$ cat config.mk
export PLATFORM = asap7
export DESIGN_NAME = udxs_sqrt_bcd_disp
export DESIGN_NICKNAME = d
export VERILOG_FILES = /design/src/rtl/udxs_sqrt_bcd_disp.sv
export SDC_FILE = /design/constraint.sdc
export NUM_CORES = 1
export LEC_CHECK = 0
export BUFFER_PORTS_ARGS = -buffer_cell BUFx3_ASAP7_75t_R
export CORE_ASPECT_RATIO = 1.4
export CORE_MARGIN = 1.2
export CORE_UTILIZATION = 53
export CORNER = BC
export DETAILED_ROUTE_END_ITERATION = 10
export PLACE_DENSITY_LB_ADDON = 0.25
export SETUP_SLACK_MARGIN = 2.0
export SLEW_MARGIN = 20
export SYNTH_ARGS = -nofsm -noshare
export SYNTH_HDL_FRONTEND = slang
export SYNTH_SLANG_ARGS = --single-unit
$ cat constraint.sdc
# times in ps, capacitances in fF
create_clock -name clk -period 190 [get_ports clk]
set_clock_uncertainty 5 [all_clocks]
set_input_delay 19 -clock clk [delete_from_list [all_inputs] [get_ports clk]]
set_output_delay 19 -clock clk [all_outputs]
set_load 2 [all_outputs]
$ cat src/rtl/udxs_sqrt_bcd_disp.sv
// ============================================================================
// Module   : udxs_sqrt_bcd_disp
// Purpose  : Converts the 11-bit sqrt result to 4 packed BCD digits with a
//            sequential double-dabble (one shift per clock). Drives a 4-digit
//            multiplexed 7-segment display from the latched digits.
// Options  : UDXS_SQRT_LZ_BLANK_EN - when defined, leading zeros are blanked
//            on the display. The units digit is never blanked.
// Revision : 1.0 - initial release
// ============================================================================
`default_nettype none
`timescale 1ns/1ps

module udxs_sqrt_bcd_disp #(
  parameter int SCAN_DIV = 10
) (
  input  logic        clk,
  input  logic        rst_n,
  input  logic [10:0] res_in,
  input  logic        res_valid,
  output logic        busy,
  output logic        overrun,
  output logic [15:0] bcd,
  output logic        bcd_valid,
  output logic [6:0]  seg,
  output logic [3:0]  dig_sel
);

  localparam logic [1:0] S_IDLE = 2'd0;
  localparam logic [1:0] S_CONV = 2'd1;
  localparam logic [1:0] S_LOAD = 2'd2;

  localparam logic [3:0] C_LAST_SHIFT = 4'd10;

  logic [1:0]          state_q,     state_d;
  logic [26:0]         shift_q,     shift_d;
  logic [3:0]          cnt_q,       cnt_d;
  logic [15:0]         bcd_q,       bcd_d;
  logic                bcd_valid_q, bcd_valid_d;
  logic                overrun_q,   overrun_d;
  logic [SCAN_DIV-1:0] scan_q,      scan_d;

  // Shift register with every BCD nibble >= 5 corrected by +3 ahead of the shift
  logic [26:0] adj_shift;

  assign adj_shift[10:0] = shift_q[10:0];

  generate
    for (genvar gi = 0; gi < 4; gi++) begin : g_adj
      logic [3:0] nib;
      assign nib = shift_q[11 + 4*gi +: 4];
      assign adj_shift[11 + 4*gi +: 4] = (nib >= 4'd5) ? (nib + 4'd3) : nib;
    end
  endgenerate

  // State register plus datapath flops; reset aborts any conversion in flight
  always_ff @(posedge clk or negedge rst_n) begin
    if (!rst_n) begin
      state_q     <= S_IDLE;
      shift_q     <= '0;
      cnt_q       <= '0;
      bcd_q       <= '0;
      bcd_valid_q <= 1'b0;
      overrun_q   <= 1'b0;
      scan_q      <= '0;
    end else begin
      state_q     <= state_d;
      shift_q     <= shift_d;
      cnt_q       <= cnt_d;
      bcd_q       <= bcd_d;
      bcd_valid_q <= bcd_valid_d;
      overrun_q   <= overrun_d;
      scan_q      <= scan_d;
    end
  end

  // Next-state logic: accept in IDLE, 11 shifts in CONV, one LOAD cycle
  always_comb begin
    state_d = state_q;
    case (state_q)
      S_IDLE:  if (res_valid) state_d = S_CONV;
      S_CONV:  if (cnt_q == C_LAST_SHIFT) state_d = S_LOAD;
      S_LOAD:  state_d = S_IDLE;
      default: state_d = S_IDLE;
    endcase
  end

  // Datapath next values; strobes while busy (including LOAD) are only flagged
  always_comb begin
    shift_d     = shift_q;
    cnt_d       = cnt_q;
    bcd_d       = bcd_q;
    bcd_valid_d = 1'b0;
    overrun_d   = overrun_q;
    scan_d      = scan_q + 1'b1;
    case (state_q)
      S_IDLE: begin
        if (res_valid) begin
          shift_d   = {16'h0000, res_in};
          cnt_d     = 4'd0;
          overrun_d = 1'b0;
        end
      end
      S_CONV: begin
        shift_d = adj_shift << 1;
        cnt_d   = cnt_q + 4'd1;
        if (res_valid) overrun_d = 1'b1;
      end
      S_LOAD: begin
        bcd_d       = shift_q[26:11];
        bcd_valid_d = 1'b1;
        if (res_valid) overrun_d = 1'b1;
      end
      default: ;
    endcase
  end

  // 7-segment decode {g,f,e,d,c,b,a}; non-decimal nibbles go dark
  function automatic logic [6:0] seg_decode(input logic [3:0] d);
    case (d)
      4'd0:    seg_decode = 7'h3F;
      4'd1:    seg_decode = 7'h06;
      4'd2:    seg_decode = 7'h5B;
      4'd3:    seg_decode = 7'h4F;
      4'd4:    seg_decode = 7'h66;
      4'd5:    seg_decode = 7'h6D;
      4'd6:    seg_decode = 7'h7D;
      4'd7:    seg_decode = 7'h07;
      4'd8:    seg_decode = 7'h7F;
      4'd9:    seg_decode = 7'h6F;
      default: seg_decode = 7'h00;
    endcase
  endfunction

  logic [1:0] dig_idx;
  logic [3:0] dig_nib;
  logic       dig_blank;

  assign dig_idx = scan_q[SCAN_DIV-1 -: 2];

  // Outputs: busy from state, digit select and segments from registered digits
  always_comb begin
    busy      = (state_q != S_IDLE);
    dig_sel   = 4'b0001 << dig_idx;
    dig_nib   = 4'd0;
    dig_blank = 1'b0;
    case (dig_idx)
      2'd0:    dig_nib = bcd_q[3:0];
      2'd1:    dig_nib = bcd_q[7:4];
      2'd2:    dig_nib = bcd_q[11:8];
      default: dig_nib = bcd_q[15:12];
    endcase
`ifdef UDXS_SQRT_LZ_BLANK_EN
    case (dig_idx)
      2'd1:    dig_blank = (bcd_q[15:4]  == 12'h000);
      2'd2:    dig_blank = (bcd_q[15:8]  == 8'h00);
      2'd3:    dig_blank = (bcd_q[15:12] == 4'h0);
      default: dig_blank = 1'b0;
    endcase
`else
    dig_blank = 1'b0;
`endif
    seg = dig_blank ? 7'h00 : seg_decode(dig_nib);
  end

  assign overrun   = overrun_q;
  assign bcd       = bcd_q;
  assign bcd_valid = bcd_valid_q;

endmodule

`default_nettype wire

# Word level (Yosys, flattened, before mapping)
# Memories as Yosys holds them, arrays and structs flattened.
# Index checks and enable logic that the tools add are counted.
[totals]
memories = 1
out_inout_bits = 30
mem_bits_ro = 112
wordCells = 52
input_bits = 14
register_bits = 61
[classes]
n_addsub = 6
shifts = 1
n_eq_ne = 8
muxes = 16
n_reduce_logical = 9
order_cmp = 4
[mem_list]
columns = ["memory", "depth", "width", "read_ports", "rd_ports_with_merged_regs", "write_ports", "line_no", "source"]
rows = [
  ["(no name shown)", 16, 7, 1, 0, 0, "119", "case (d)"],
]
[op_table]
columns = ["cell", "n"]
rows = [
  ["$pmux 27 s2", 1],
  ["$mux 27", 1],
  ["$ge 4x3->1 const B", 4],
  ["$mux 4", 4],
  ["$add 4x2->4 const B", 3],
  ["$pmux 4 s3", 1],
  ["$add 10x1->10 const B", 1],
  ["$pmux 4 s2", 1],
  ["$reduce_bool 2->1", 3],
  ["$add 4x1->4 const B", 1],
  ["$eq 2x1->1 const B", 2],
  ["$eq 2x2->1 const B", 2],
  ["$eq 4x4->1 const B", 1],
  ["$logic_not 2->1", 2],
  ["$mux 2", 2],
  ["$ne 2x2->1 const B", 2],
  ["$pmux 2 s2", 1],
  ["$reduce_and 2->1", 2],
  ["$shl 1x2->4 const A", 1],
  ["$add 3x2->3 const B", 1],
  ["$mux 1", 3],
  ["$mux 3", 1],
  ["$reduce_and 3->1", 1],
  ["$ne 2x1->1 const B", 1],
  ["other kinds (2)", 2],
]

# Logic depth before layout (Yosys ltp)
# Gate-level depths: netlist (run 1).
[logic_depth]
word_depth = 4
mapped_depth = 6
depth_no_buf = 5

# Worst setup path before layout (run 1)
# Ideal clock, no wire load.
[synth_path]
path_type = "register -> output"
start = "register scan_q[8]"
end = "output port seg[5]"
n_path_buf = 1
path_stages_with_launch = 7
arrival_time_ps = 175.5
slack_ps = -9.5
cell_sequence = "DFFASRHQNx1 > BUFx6f > NAND2x1 > OA211x2 > NOR2x1 > OR3x1 > OA211x2"
[synth_via]
elab_chain_len = 3
[synth_rtl]
columns = ["item", "line_no", "source"]
rows = [
  ["start: declaration", "40", "logic [SCAN_DIV-1:0] scan_q, scan_d;"],
  ["start signal: assignment", "72", "scan_q <= scan_d;"],
  ["$eq 2x2->1 (tied with other cells)", "146", "case (dig_idx)"],
  ["$pmux 4 s3 (*)", "146", ""],
  ["$mem_v2 16x7 (*)", "-", ""],
  ["end: declaration", "24", "output logic [6:0] seg,"],
]
# Mark *: on every way between the ends. The rest lies on a longest branch, timed or not.

# Worst setup path in the final report (run 1)
# Ends and elaborated chain as after synthesis.

==> run_summary.xml, run 1 <==
<?xml version="1.0" encoding="UTF-8"?>
<metrics>
  <group name="run">
    <metric name="cap_viol_max_count" unit="">0</metric>
  </group>
  <group name="sta">
    <metric name="setup_ws" unit="ps">-64.9</metric>
    <metric name="finalCriticalPeriod" unit="ps">255</metric>
    <metric name="rsz0062_at_grt" unit="">yes</metric>
    <metric name="worstMarginPinSlew" unit="ps">158</metric>
    <metric name="tns" unit="ps">-422</metric>
    <metric name="post_route_hold_slack" unit="ps">4.27</metric>
    <metric name="final-max-slew-violation-count" unit="">0</metric>
    <metric name="max-slew-margin-rel" unit="%">50.5</metric>
    <metric name="final.period_utilization" unit="%">134</metric>
    <metric name="hold_viol_final" unit="">0</metric>
    <metric name="max_clock_freq" unit="MHz">3920</metric>
    <metric name="setup_viol_count_final" unit="">7</metric>
  </group>
  <group name="final_layout">
    <metric name="instances_no_fill" unit="">544</metric>
    <metric name="diodes" unit="">0</metric>
    <metric name="finish.net_count" unit="">471</metric>
    <metric name="layout.filler_cells" unit="">494</metric>
    <metric name="flow.area_growth_from_synthesis" unit="%">25.7</metric>
    <metric name="layout-drive-gt1-share" unit="%">36.4</metric>
    <metric name="final_design_area_no_fill" unit="um^2">60.3</metric>
    <metric name="post-route-util" unit="%">68.1</metric>
    <metric name="layout.cells.most_common_list" unit="">DFFASRHQNx1_ASAP7_75t_R, TIEHIx1_ASAP7_75t_R, BUFx3_ASAP7_75t_R, INVx1_ASAP7_75t_R, NAND2x1_ASAP7_75t_R</metric>
  </group>
  <group name="route">
    <metric name="drtAntennaViolNets" unit="">0</metric>
    <metric name="drcViolationCount" unit="">0</metric>
    <metric name="viasPerCell" unit="">6.28</metric>
    <metric name="routedWlPerCell" unit="um">1.56</metric>
    <metric name="route.layer.m2.wl" unit="um">282</metric>
    <metric name="routed-wl-m4" unit="um">79</metric>
    <metric name="dr.first_iter.drc_count" unit="">73</metric>
    <metric name="vias" unit="">3417</metric>
    <metric name="route.final.wire_length" unit="um">846</metric>
    <metric name="first_pass_iters" unit="">3</metric>
    <metric name="routed-wl-m3" unit="um">457</metric>
  </group>
  <group name="cts">
    <metric name="worstSkewPairLatency" unit="ps">45</metric>
    <metric name="maximum_root_to_sink_buffer_count" unit="">2</metric>
    <metric name="cts-buffers-inserted" unit="">9</metric>
    <metric name="cts.clk_slew.worst_paths" unit="ps">14</metric>
    <metric name="ctsHtreeMaxLevel" unit="">3</metric>
    <metric name="cts_root_buffer" unit="">BUFx4_ASAP7_75t_R</metric>
    <metric name="tritoncts" unit="">built</metric>
    <metric name="clkSinkCount" unit="">61</metric>
  </group>
  <group name="place">
    <metric name="post-place-ws" unit="ps">-15.1</metric>
    <metric name="place.detailed.instances" unit="">512</metric>
    <metric name="detailedPlacementHpwl" unit="um">634</metric>
    <metric name="detailed_place.area" unit="um^2">57.2</metric>
    <metric name="gp_congestion" unit="">0.536</metric>
    <metric name="buffers_on_ports" unit="">43</metric>
  </group>
  <group name="logic_synthesis">
    <metric name="synth_cell_type_count" unit="">29</metric>
    <metric name="synth_top_cell_area_share" unit="%">48.2</metric>
    <metric name="syn-instance-count" unit="">328</metric>
    <metric name="synth-seq-cells" unit="">61</metric>
    <metric name="yosysTopAreaCell" unit="">DFFASRHQNx1_ASAP7_75t_R</metric>
    <metric name="synth.avg_cell_area" unit="um^2">0.146</metric>
    <metric name="synth_seq_area_share" unit="%">48.2</metric>
    <metric name="summed_instance_area_of_the_synthesized_netlist" unit="um^2">47.9</metric>
    <metric name="yosys-top-cells-area" unit="">DFFASRHQNx1_ASAP7_75t_R, NAND2x1_ASAP7_75t_R, OA21x2_ASAP7_75t_R</metric>
    <metric name="ys.warnings.count" unit="">1</metric>
  </group>
  <group name="global_routing">
    <metric name="global_route_wire_length_before_repair" unit="um">1430</metric>
    <metric name="grt_use_m2" unit="%">15.6</metric>
    <metric name="first_global_vias" unit="">3152</metric>
    <metric name="grt_overflow_total" unit="">0</metric>
    <metric name="global_route.peak_usage_layer" unit="">M3</metric>
    <metric name="use_m4" unit="%">2.98</metric>
    <metric name="grt.m3_usage" unit="%">16.7</metric>
    <metric name="gr-usage-all-layers" unit="%">7.74</metric>
    <metric name="grt_max_degree" unit="">62</metric>
  </group>
  <group name="floorplanning">
    <metric name="die_width" unit="um">10.4</metric>
    <metric name="die-height" unit="um">13.7</metric>
    <metric name="floorplan.initialDensity" unit="%">54.2</metric>
    <metric name="dieArea" unit="um^2">142</metric>
    <metric name="core_area" unit="um^2">88.5</metric>
    <metric name="io_pins" unit="">44</metric>
    <metric name="row_count" unit="">41</metric>
  </group>
  <group name="power">
    <metric name="total_power" unit="mW">2.27</metric>
    <metric name="power-per-cell-area" unit="mW/mm^2">37700</metric>
    <metric name="p_leak" unit="nW">32.0</metric>
    <metric name="worst_ir_drop_vdd" unit="uV">8610</metric>
  </group>
  <group name="status">
    <metric name="failed_checks" unit="">negative setup slack</metric>
    <metric name="result_of_the_run" unit="">finished, violations left</metric>
  </group>
  <group name="worst_setup_path">
    <metric name="worstSetupPathType" unit="">reg -&gt; out</metric>
    <metric name="cp_max_fo" unit="">16</metric>
    <metric name="endpoint_kind" unit="">output pin</metric>
    <metric name="start_kind" unit="">flip-flop</metric>
    <metric name="cp_data_arrival_time" unit="ps">231</metric>
    <metric name="cp.required" unit="ps">166</metric>
  </group>
  <group name="hold_path">
    <metric name="min_path_type" unit="">in -&gt; reg</metric>
  </group>
</metrics>
-- cell usage after synthesis --
master and count:
AND3x1_ASAP7_75t_R 9, XOR2x2_ASAP7_75t_R 5, AO32x1_ASAP7_75t_R 5, NOR2x1_ASAP7_75t_R 15, AND4x1_ASAP7_75t_R 1, BUFx2_ASAP7_75t_R 20, TIEHIx1_ASAP7_75t_R 1, OAI21x1_ASAP7_75t_R 10
XNOR2x2_ASAP7_75t_R 4, BUFx3_ASAP7_75t_R 3, AO22x1_ASAP7_75t_R 12, OR3x2_ASAP7_75t_R 2, OR4x1_ASAP7_75t_R 3, INVx1_ASAP7_75t_R 37, OR3x1_ASAP7_75t_R 12, OR2x2_ASAP7_75t_R 3
DFFASRHQNx1_ASAP7_75t_R 61, OA21x2_ASAP7_75t_R 23, AOI21x1_ASAP7_75t_R 7, INVx3_ASAP7_75t_R 1, XNOR2x1_ASAP7_75t_R 1, AO21x1_ASAP7_75t_R 20, OR3x4_ASAP7_75t_R 1, OA211x2_ASAP7_75t_R 17
NAND2x1_ASAP7_75t_R 35, AND2x2_ASAP7_75t_R 10, OAI22x1_ASAP7_75t_R 8, AND5x1_ASAP7_75t_R 1, BUFx6f_ASAP7_75t_R 1
-- power breakdown --
part | internal, mW | switching (mW)
Clock | 0.226 | 0.161
Sequential | 0.632 | 0.182
Combinational | 0.583 | 0.490
Total | 1.44 | 0.833
-- cell type report --
cell class              instances  area (um^2)  share of cell area, %
flip-flops and latches         61         23.1                   38.4
multi-input cells             204         21.3                   35.4
repair buffers                 82         7.20                   11.9
tie cells                      61         2.67                   4.43
well taps                      82         2.39                   3.97
clock buffers                  16         1.84                   3.05
inverters                      38         1.71                   2.83
-- sequential cells by signal, summed over array words and instances, names as in the netlist --
signal / cells
scan_q: 10
bcd_valid: 1
overrun: 1
shift_q: 27
cnt_q: 4
bcd: 16
state_q: 2
-- layer usage --
| layer | up-vias | part of all wire [%] |
|---|---|---|
| M1 | 1303 | - |
| M3 | 189 | 54 |
| M6 | 0 | 0 |
| M4 | 28 | 9.3 |
| M2 | 1897 | 33 |
| M7 | - | 0 |
| M5 | 0 | 3.2 |
-- path summary, 6_finish.rpt --
kind,from,to,slack [ps],cells past startpoint
max reg2reg,scan_q[2],scan_q[9],9,5
max in group asynchronous,rst_n,bcd[8],132,3
min in group asynchronous,rst_n,scan_q[5],6,3
min reg2reg,shift_q[10],shift_q[11],33,1
min,res_in[10],shift_q[10],4,4
max,scan_q[8],seg[5],-65,7
-- kinds of logic after synthesis --
| family | after synthesis | synth area share (%) |
|---|---|---|
| DFF | 61 | 48.2 |
| xor gates and xnor gates | 10 | 3.38 |
| AOI/OAI and AO/OA | 102 | 23.8 |
| other | 1 | 0.0912 |
| and+or+nand+nor | 92 | 17.1 |
| buffers and inverters | 62 | 7.42 |
-- repair_timing --
action	CTS	global route
setup buffers	0	1
hold endpoints to repair	73	2
resized for setup	1	2
setup endpoints to repair	7	8
hold buffers	15	1
cloned	0	0
-- critical path, stage by stage (launching register included) --
cell and delay, ps:
DFFASRHQNx1_ASAP7_75t_R 46, BUFx6f_ASAP7_75t_R 21, NAND2x1_ASAP7_75t_R 7, OA211x2_ASAP7_75t_R 28
AO21x1_ASAP7_75t_R 21, OR3x1_ASAP7_75t_R 21, OA211x2_ASAP7_75t_R 25, BUFx3_ASAP7_75t_R 14
No activity file was read; power rests on OpenSTA's default activity.
==> inputs of run 2 (changes only) <==
--- a/config.mk
+++ b/config.mk
@@ -8,9 +8,10 @@
 export BUFFER_PORTS_ARGS = -buffer_cell BUFx3_ASAP7_75t_R
 export CORE_ASPECT_RATIO = 1.4
 export CORE_MARGIN = 1.2
-export CORE_UTILIZATION = 53
+export CORE_UTILIZATION = 36
 export CORNER = BC
 export DETAILED_ROUTE_END_ITERATION = 10
+export HOLD_SLACK_MARGIN = 10.0
 export PLACE_DENSITY_LB_ADDON = 0.25
 export SETUP_SLACK_MARGIN = 2.0
 export SLEW_MARGIN = 20
==> run 2 against run 1 <==
  * The flow still finishes with violations (negative setup slack)
  * Hold slack better by 7.7 ps
  * Flip-flop and latch count did not move
  * Via count is 1.8% lower
  * Highest routed layer unchanged
==> run_summary.xml, run 2 (same netlist as run 1, synthesis figures left out) <==
<?xml version="1.0" encoding="UTF-8"?>
<metrics>
  <group name="status">
    <metric name="result_of_the_run" unit="">finished, violations left</metric>
    <metric name="failed_checks" unit="">negative setup slack</metric>
  </group>
  <group name="cts">
    <metric name="maximum_root_to_sink_buffer_count" unit="">2</metric>
    <metric name="cts.clk_slew.worst_paths" unit="ps">15</metric>
    <metric name="clkSinkCount" unit="">61</metric>
    <metric name="tritoncts" unit="">built</metric>
    <metric name="cts-buffers-inserted" unit="">9</metric>
    <metric name="worstSkewPairLatency" unit="ps">45</metric>
    <metric name="ctsHtreeMaxLevel" unit="">3</metric>
    <metric name="cts_root_buffer" unit="">BUFx4_ASAP7_75t_R</metric>
  </group>
  <group name="floorplanning">
    <metric name="core_area" unit="um^2">130</metric>
    <metric name="io_pins" unit="">44</metric>
    <metric name="die_width" unit="um">12.2</metric>
    <metric name="row_count" unit="">50</metric>
    <metric name="dieArea" unit="um^2">195</metric>
    <metric name="die-height" unit="um">16.1</metric>
    <metric name="floorplan.initialDensity" unit="%">36.7</metric>
  </group>
  <group name="route">
    <metric name="drtAntennaViolNets" unit="">0</metric>
    <metric name="viasPerCell" unit="">5.77</metric>
    <metric name="first_pass_iters" unit="">2</metric>
    <metric name="routedWlPerCell" unit="um">1.51</metric>
    <metric name="route.layer.m2.wl" unit="um">331</metric>
    <metric name="routed-wl-m4" unit="um">52</metric>
    <metric name="dr.first_iter.drc_count" unit="">51</metric>
    <metric name="route.final.wire_length" unit="um">880</metric>
    <metric name="routed-wl-m3" unit="um">470</metric>
    <metric name="vias" unit="">3354</metric>
    <metric name="drcViolationCount" unit="">0</metric>
  </group>
  <group name="sta">
    <metric name="worstMarginPinSlew" unit="ps">164</metric>
    <metric name="max-slew-margin-rel" unit="%">48.8</metric>
    <metric name="final.period_utilization" unit="%">135</metric>
    <metric name="hold_viol_final" unit="">0</metric>
    <metric name="rsz0062_at_grt" unit="">yes</metric>
    <metric name="setup_viol_count_final" unit="">9</metric>
    <metric name="finalCriticalPeriod" unit="ps">257</metric>
    <metric name="setup_ws" unit="ps">-66.8</metric>
    <metric name="max_clock_freq" unit="MHz">3890</metric>
    <metric name="final-max-slew-violation-count" unit="">0</metric>
  </group>
  <group name="global_routing">
    <metric name="grt_overflow_total" unit="">0</metric>
    <metric name="gr-usage-all-layers" unit="%">5.78</metric>
    <metric name="global_route_wire_length_before_repair" unit="um">1480</metric>
    <metric name="grt_max_degree" unit="">51</metric>
    <metric name="first_global_vias" unit="">3163</metric>
  </group>
  <group name="run">
    <metric name="cap_viol_max_count" unit="">0</metric>
  </group>
  <group name="final_layout">
    <metric name="layout.cells.most_common_list" unit="">BUFx3_ASAP7_75t_R, DFFASRHQNx1_ASAP7_75t_R, TIEHIx1_ASAP7_75t_R, INVx1_ASAP7_75t_R, NAND2x1_ASAP7_75t_R</metric>
    <metric name="largest_reg_flops" unit="">27</metric>
    <metric name="diodes" unit="">0</metric>
    <metric name="post-route-util" unit="%">47.9</metric>
    <metric name="final_common_cell" unit="">BUFx3_ASAP7_75t_R</metric>
    <metric name="instances_no_fill" unit="">581</metric>
    <metric name="finish.net_count" unit="">490</metric>
    <metric name="flow.area_growth_from_synthesis" unit="%">30.5</metric>
    <metric name="final_design_area_no_fill" unit="um^2">62.5</metric>
    <metric name="layout-drive-gt1-share" unit="%">38.5</metric>
    <metric name="registers.top_by_ff_count" unit="">shift_q</metric>
  </group>
  <group name="worst_setup_path">
    <metric name="worstSetupPathType" unit="">reg -&gt; out</metric>
    <metric name="path_buf_inv" unit="">2</metric>
    <metric name="cp_data_arrival_time" unit="ps">233</metric>
    <metric name="critical_path_cell_with_the_highest_stage_delay" unit="">DFFASRHQNx1_ASAP7_75t_R</metric>
    <metric name="critPathMaxStageDelay" unit="ps">49</metric>
    <metric name="endpoint_kind" unit="">output pin</metric>
    <metric name="reg2regPathDepth" unit="">5</metric>
    <metric name="path_cells" unit="">BUFx3 -&gt; NAND2x1 -&gt; OA211x2 -&gt; OR2x2 -&gt; OR3x1 -&gt; OA211x2 -&gt; BUFx3</metric>
    <metric name="cp.required" unit="ps">166</metric>
    <metric name="cp_max_fo" unit="">7</metric>
    <metric name="critical-path-top-delay-family" unit="">compound AO/OA/AOI/OAI gates</metric>
    <metric name="critical_path_stages" unit="">7</metric>
    <metric name="start_kind" unit="">flip-flop</metric>
  </group>
  <group name="power">
    <metric name="worst_ir_drop_vdd" unit="uV">9070</metric>
    <metric name="total_power" unit="mW">2.30</metric>
    <metric name="power-per-cell-area" unit="mW/mm^2">36800</metric>
    <metric name="p_leak" unit="nW">34.0</metric>
  </group>
  <group name="place">
    <metric name="gp_congestion" unit="">0.515</metric>
    <metric name="buffers_on_ports" unit="">43</metric>
    <metric name="detailed_place.area" unit="um^2">57.8</metric>
    <metric name="detailedPlacementHpwl" unit="um">642</metric>
    <metric name="place.detailed.instances" unit="">532</metric>
  </group>
  <group name="hold_path">
    <metric name="min_path_type" unit="">in -&gt; reg</metric>
    <metric name="timing.hold.worst_path_depth" unit="">4</metric>
  </group>
</metrics>
[run 2: what timing repair did]
action | CTS | global route
pin swaps | 6 | 3
hold buffers | 31 | 0
gates resized for setup | 1 | 8
hold endpoints to repair | 81 | 0
setup buffers | 1 | 1
endpoints found under the setup margin | 7 | 9
[run 2: metrics by stage]
stage,worst slack (ps),hold slack (ps),TNS [ps]
2_1_floorplan,-5.01,-2.90,-10.1
3_3_place_gp,-15.9,29.8,-67.6
3_5_place_dp,-18.3,30.2,-85.6
4_1_cts,-68.3,10.3,-437
5_1_grt,-74.6,11.4,-514
6_report,-66.8,12.0,-430
[run 2: worst paths after layout]
kind / startpoint / to / slack, ps
worst min register to register: shift_q[3] / shift_q[3] / 34
worst max-delay path: scan_q[8] / seg[5] / -67
worst max register to register: scan_q[2] / scan_q[9] / 8
min in group asynchronous: rst_n / bcd[14] / 17
worst min-delay path: res_valid / overrun / 12
max in group asynchronous: rst_n / shift_q[16] / 102
[run 2: power breakdown]
group	total [mW]	leakage [nW]	switching [mW]	internal [mW]
Combinational	1.07	25.7	0.484	0.586
Clock	0.417	1.59	0.175	0.242
Sequential	0.814	6.71	0.182	0.631
[run 2: worst reg2reg max path: stages (launching register included)]
cell and delay [ps]:
DFFASRHQNx1_ASAP7_75t_R 47, OR3x2_ASAP7_75t_R 28, OR4x1_ASAP7_75t_R 29, OR2x2_ASAP7_75t_R 22, OR3x2_ASAP7_75t_R 27, XNOR2x1_ASAP7_75t_R 10
[run 2: cell type report]
type,instances,area (um^2)
repair buffers,101,8.79
inverters,38,1.71
clock buffers,14,1.81
multi-input cells,204,21.4
tie cells,61,2.67
well taps,100,2.92
fillers,701,67.9
clock inverters,2,0.146
flip-flops and latches,61,23.1
[run 2: routing by layer]
layer	global-route usage (%)	vias to the layer above	share of wire (%)
M4	1.83	23	5.9
M2	11.9	1871	38
M7	0	-	0
M6	0	0	0
M5	2.07	0	2.8
M3	12.3	118	53
M1	-	1342	-
==> inputs of run 3 (changes only) <==
--- a/config.mk
+++ b/config.mk
@@ -8,7 +8,7 @@
 export BUFFER_PORTS_ARGS = -buffer_cell BUFx3_ASAP7_75t_R
 export CORE_ASPECT_RATIO = 1.4
 export CORE_MARGIN = 1.2
-export CORE_UTILIZATION = 36
+export CORE_UTILIZATION = 50
 export CORNER = BC
 export DETAILED_ROUTE_END_ITERATION = 10
 export HOLD_SLACK_MARGIN = 10.0
==> run 3 against run 2 <==
  * Sequential share of layout area up 0.43 points
  * Routed wire length decreased by 3.8%
  * Clock power grew 11%
  * Sequential power hardly changed
  * Die area decreased by 23%
  * Maximum frequency up 1.3%
  * Final area fell by 1.1%
  * The flow still finishes with violations (negative setup slack)
  * Critical endpoint unchanged
  * Critical path type unchanged
==> run_summary.xml, run 3 (same netlist as run 1, synthesis figures left out) <==
<?xml version="1.0" encoding="UTF-8"?>
<metrics>
  <group name="status">
    <metric name="result_of_the_run" unit="">finished, violations left</metric>
    <metric name="failed_checks" unit="">negative setup slack</metric>
  </group>
  <group name="place">
    <metric name="detailedPlacementHpwl" unit="um">613</metric>
    <metric name="gp_congestion" unit="">0.545</metric>
    <metric name="buffers_on_ports" unit="">43</metric>
    <metric name="detailed_place.area" unit="um^2">57.1</metric>
    <metric name="post-place-ws" unit="ps">-13.5</metric>
  </group>
  <group name="floorplanning">
    <metric name="die-height" unit="um">14.0</metric>
    <metric name="row_count" unit="">42</metric>
    <metric name="die_width" unit="um">10.7</metric>
    <metric name="dieArea" unit="um^2">149</metric>
    <metric name="io_pins" unit="">44</metric>
    <metric name="floorplan.initialDensity" unit="%">51.5</metric>
    <metric name="core_area" unit="um^2">93.1</metric>
  </group>
  <group name="worst_setup_path">
    <metric name="start_kind" unit="">flip-flop</metric>
    <metric name="cp.required" unit="ps">166</metric>
    <metric name="cp_max_fo" unit="">15</metric>
    <metric name="cp_data_arrival_time" unit="ps">229</metric>
    <metric name="endpoint_kind" unit="">output pin</metric>
    <metric name="worstSetupPathType" unit="">reg -&gt; out</metric>
  </group>
  <group name="route">
    <metric name="first_pass_iters" unit="">3</metric>
    <metric name="dr.first_iter.drc_count" unit="">49</metric>
    <metric name="viasPerCell" unit="">6.09</metric>
    <metric name="routedWlPerCell" unit="um">1.51</metric>
    <metric name="route.layer.m2.wl" unit="um">299</metric>
    <metric name="vias" unit="">3413</metric>
    <metric name="drcViolationCount" unit="">0</metric>
    <metric name="route.final.wire_length" unit="um">847</metric>
    <metric name="routed-wl-m3" unit="um">464</metric>
    <metric name="routed-wl-m4" unit="um">57</metric>
    <metric name="drtAntennaViolNets" unit="">0</metric>
  </group>
  <group name="cts">
    <metric name="clkSinkCount" unit="">61</metric>
    <metric name="worstSkewPairLatency" unit="ps">45</metric>
    <metric name="cts_root_buffer" unit="">BUFx4_ASAP7_75t_R</metric>
    <metric name="ctsHtreeMaxLevel" unit="">3</metric>
    <metric name="tritoncts" unit="">built</metric>
    <metric name="cts.clk_slew.worst_paths" unit="ps">15</metric>
    <metric name="maximum_root_to_sink_buffer_count" unit="">2</metric>
    <metric name="cts-buffers-inserted" unit="">9</metric>
  </group>
  <group name="power">
    <metric name="worst_ir_drop_vdd" unit="uV">9720</metric>
    <metric name="p_leak" unit="nW">33.5</metric>
    <metric name="total_power" unit="mW">2.34</metric>
    <metric name="power-per-cell-area" unit="mW/mm^2">37900</metric>
  </group>
  <group name="sta">
    <metric name="finalCriticalPeriod" unit="ps">253</metric>
    <metric name="max_clock_freq" unit="MHz">3950</metric>
    <metric name="final-max-slew-violation-count" unit="">0</metric>
    <metric name="final.period_utilization" unit="%">133</metric>
    <metric name="hold_viol_final" unit="">0</metric>
    <metric name="max-slew-margin-rel" unit="%">38.1</metric>
    <metric name="tns" unit="ps">-405</metric>
    <metric name="setup_ws" unit="ps">-63.4</metric>
    <metric name="worstMarginPinSlew" unit="ps">198</metric>
    <metric name="setup_viol_count_final" unit="">7</metric>
    <metric name="rsz0062_at_grt" unit="">yes</metric>
  </group>
  <group name="hold_path">
    <metric name="min_path_type" unit="">in -&gt; reg</metric>
  </group>
  <group name="final_layout">
    <metric name="layout.cells.most_common_list" unit="">BUFx3_ASAP7_75t_R, DFFASRHQNx1_ASAP7_75t_R, TIEHIx1_ASAP7_75t_R, INVx1_ASAP7_75t_R, NAND2x1_ASAP7_75t_R</metric>
    <metric name="finish.net_count" unit="">485</metric>
    <metric name="registers.top_by_ff_count" unit="">shift_q</metric>
    <metric name="layout.filler_cells" unit="">479</metric>
    <metric name="layout-drive-gt1-share" unit="%">38.0</metric>
    <metric name="flow.area_growth_from_synthesis" unit="%">29.0</metric>
    <metric name="final_common_cell" unit="">BUFx3_ASAP7_75t_R</metric>
    <metric name="diodes" unit="">0</metric>
    <metric name="largest_reg_flops" unit="">27</metric>
    <metric name="final_design_area_no_fill" unit="um^2">61.8</metric>
  </group>
  <group name="global_routing">
    <metric name="first_global_vias" unit="">3128</metric>
    <metric name="gr-usage-all-layers" unit="%">7.30</metric>
    <metric name="grt_max_degree" unit="">62</metric>
    <metric name="global_route_wire_length_before_repair" unit="um">1400</metric>
    <metric name="grt_overflow_total" unit="">0</metric>
  </group>
  <group name="run">
    <metric name="cap_viol_max_count" unit="">0</metric>
  </group>
</metrics>
-- run 3: cell types whose count changed in the layout (fill, tap and decap cells not counted), sizes merged --
cell and delta:
BUF -4, INV -1
-- run 3: power by group --
group          internal [mW]  switching, mW  total, mW
sequential             0.632          0.182      0.814
clock                  0.291          0.172      0.463
combinational          0.581          0.486       1.07
-- run 3: area by class of cell --
| class | instances | area, um^2 | area share (%) |
|---|---|---|---|
| repair buffers | 96 | 8.28 | 13.4 |
| inverters | 38 | 1.71 | 2.76 |
| flip-flops and latches | 61 | 23.1 | 37.4 |
| multi-input cells | 204 | 21.4 | 34.6 |
| well taps | 84 | 2.45 | 3.96 |
| clock inverters | 1 | 0.0729 | 0.118 |
| clock buffers | 15 | 2.14 | 3.47 |
| tie cells | 61 | 2.67 | 4.32 |
-- run 3: worst paths after layout --
kind | slack (ps) | endpoint | cells after the start | startpoint
max | -63 | seg[5] | 7 | scan_q[8]
min | 12 | overrun | 4 | res_valid
max reg2reg | 7 | scan_q[9] | 5 | scan_q[2]
min reg2reg | 34 | shift_q[4] | 1 | shift_q[4]
max in group asynchronous | 113 | bcd[15] | 3 | rst_n
min in group asynchronous | 28 | scan_q[5] | 3 | rst_n
-- run 3: stage by stage --
step,utilization [%],hold WS (ps),instances
final,66.4,12.1,560
after global routing,66.4,10.8,560
after CTS,66.0,11.3,557
after detailed placement,61.3,30.5,512
after global placement,61.3,30.2,512
after floorplan,-,-2.90,388
-- run 3: per-layer routing --
metal	global-route usage, %	share of wire (%)	up-vias
M4	2.72	6.7	28
M7	0	0	-
M2	14.6	35	1913
M3	15.5	55	141
M6	0	0	0
M1	-	-	1331
M5	2.64	3.1	0
-- run 3: worst max-delay path, cell delays in order (launching register included) --
cell	delay [ps]
DFFASRHQNx1_ASAP7_75t_R	46
BUFx6f_ASAP7_75t_R	21
NAND2x1_ASAP7_75t_R	7
OA211x2_ASAP7_75t_R	27
OR2x2_ASAP7_75t_R	22
OR3x1_ASAP7_75t_R	20
OA211x2_ASAP7_75t_R	25
BUFx3_ASAP7_75t_R	14
-- run 3: timing repair --
item	4_1_cts	5_1_grt
setup endpoints to repair	7	9
hold buffers	28	0
pin swaps	1	2
endpoints found under the hold margin	79	0
resized for setup	1	3
setup buffers	1	4
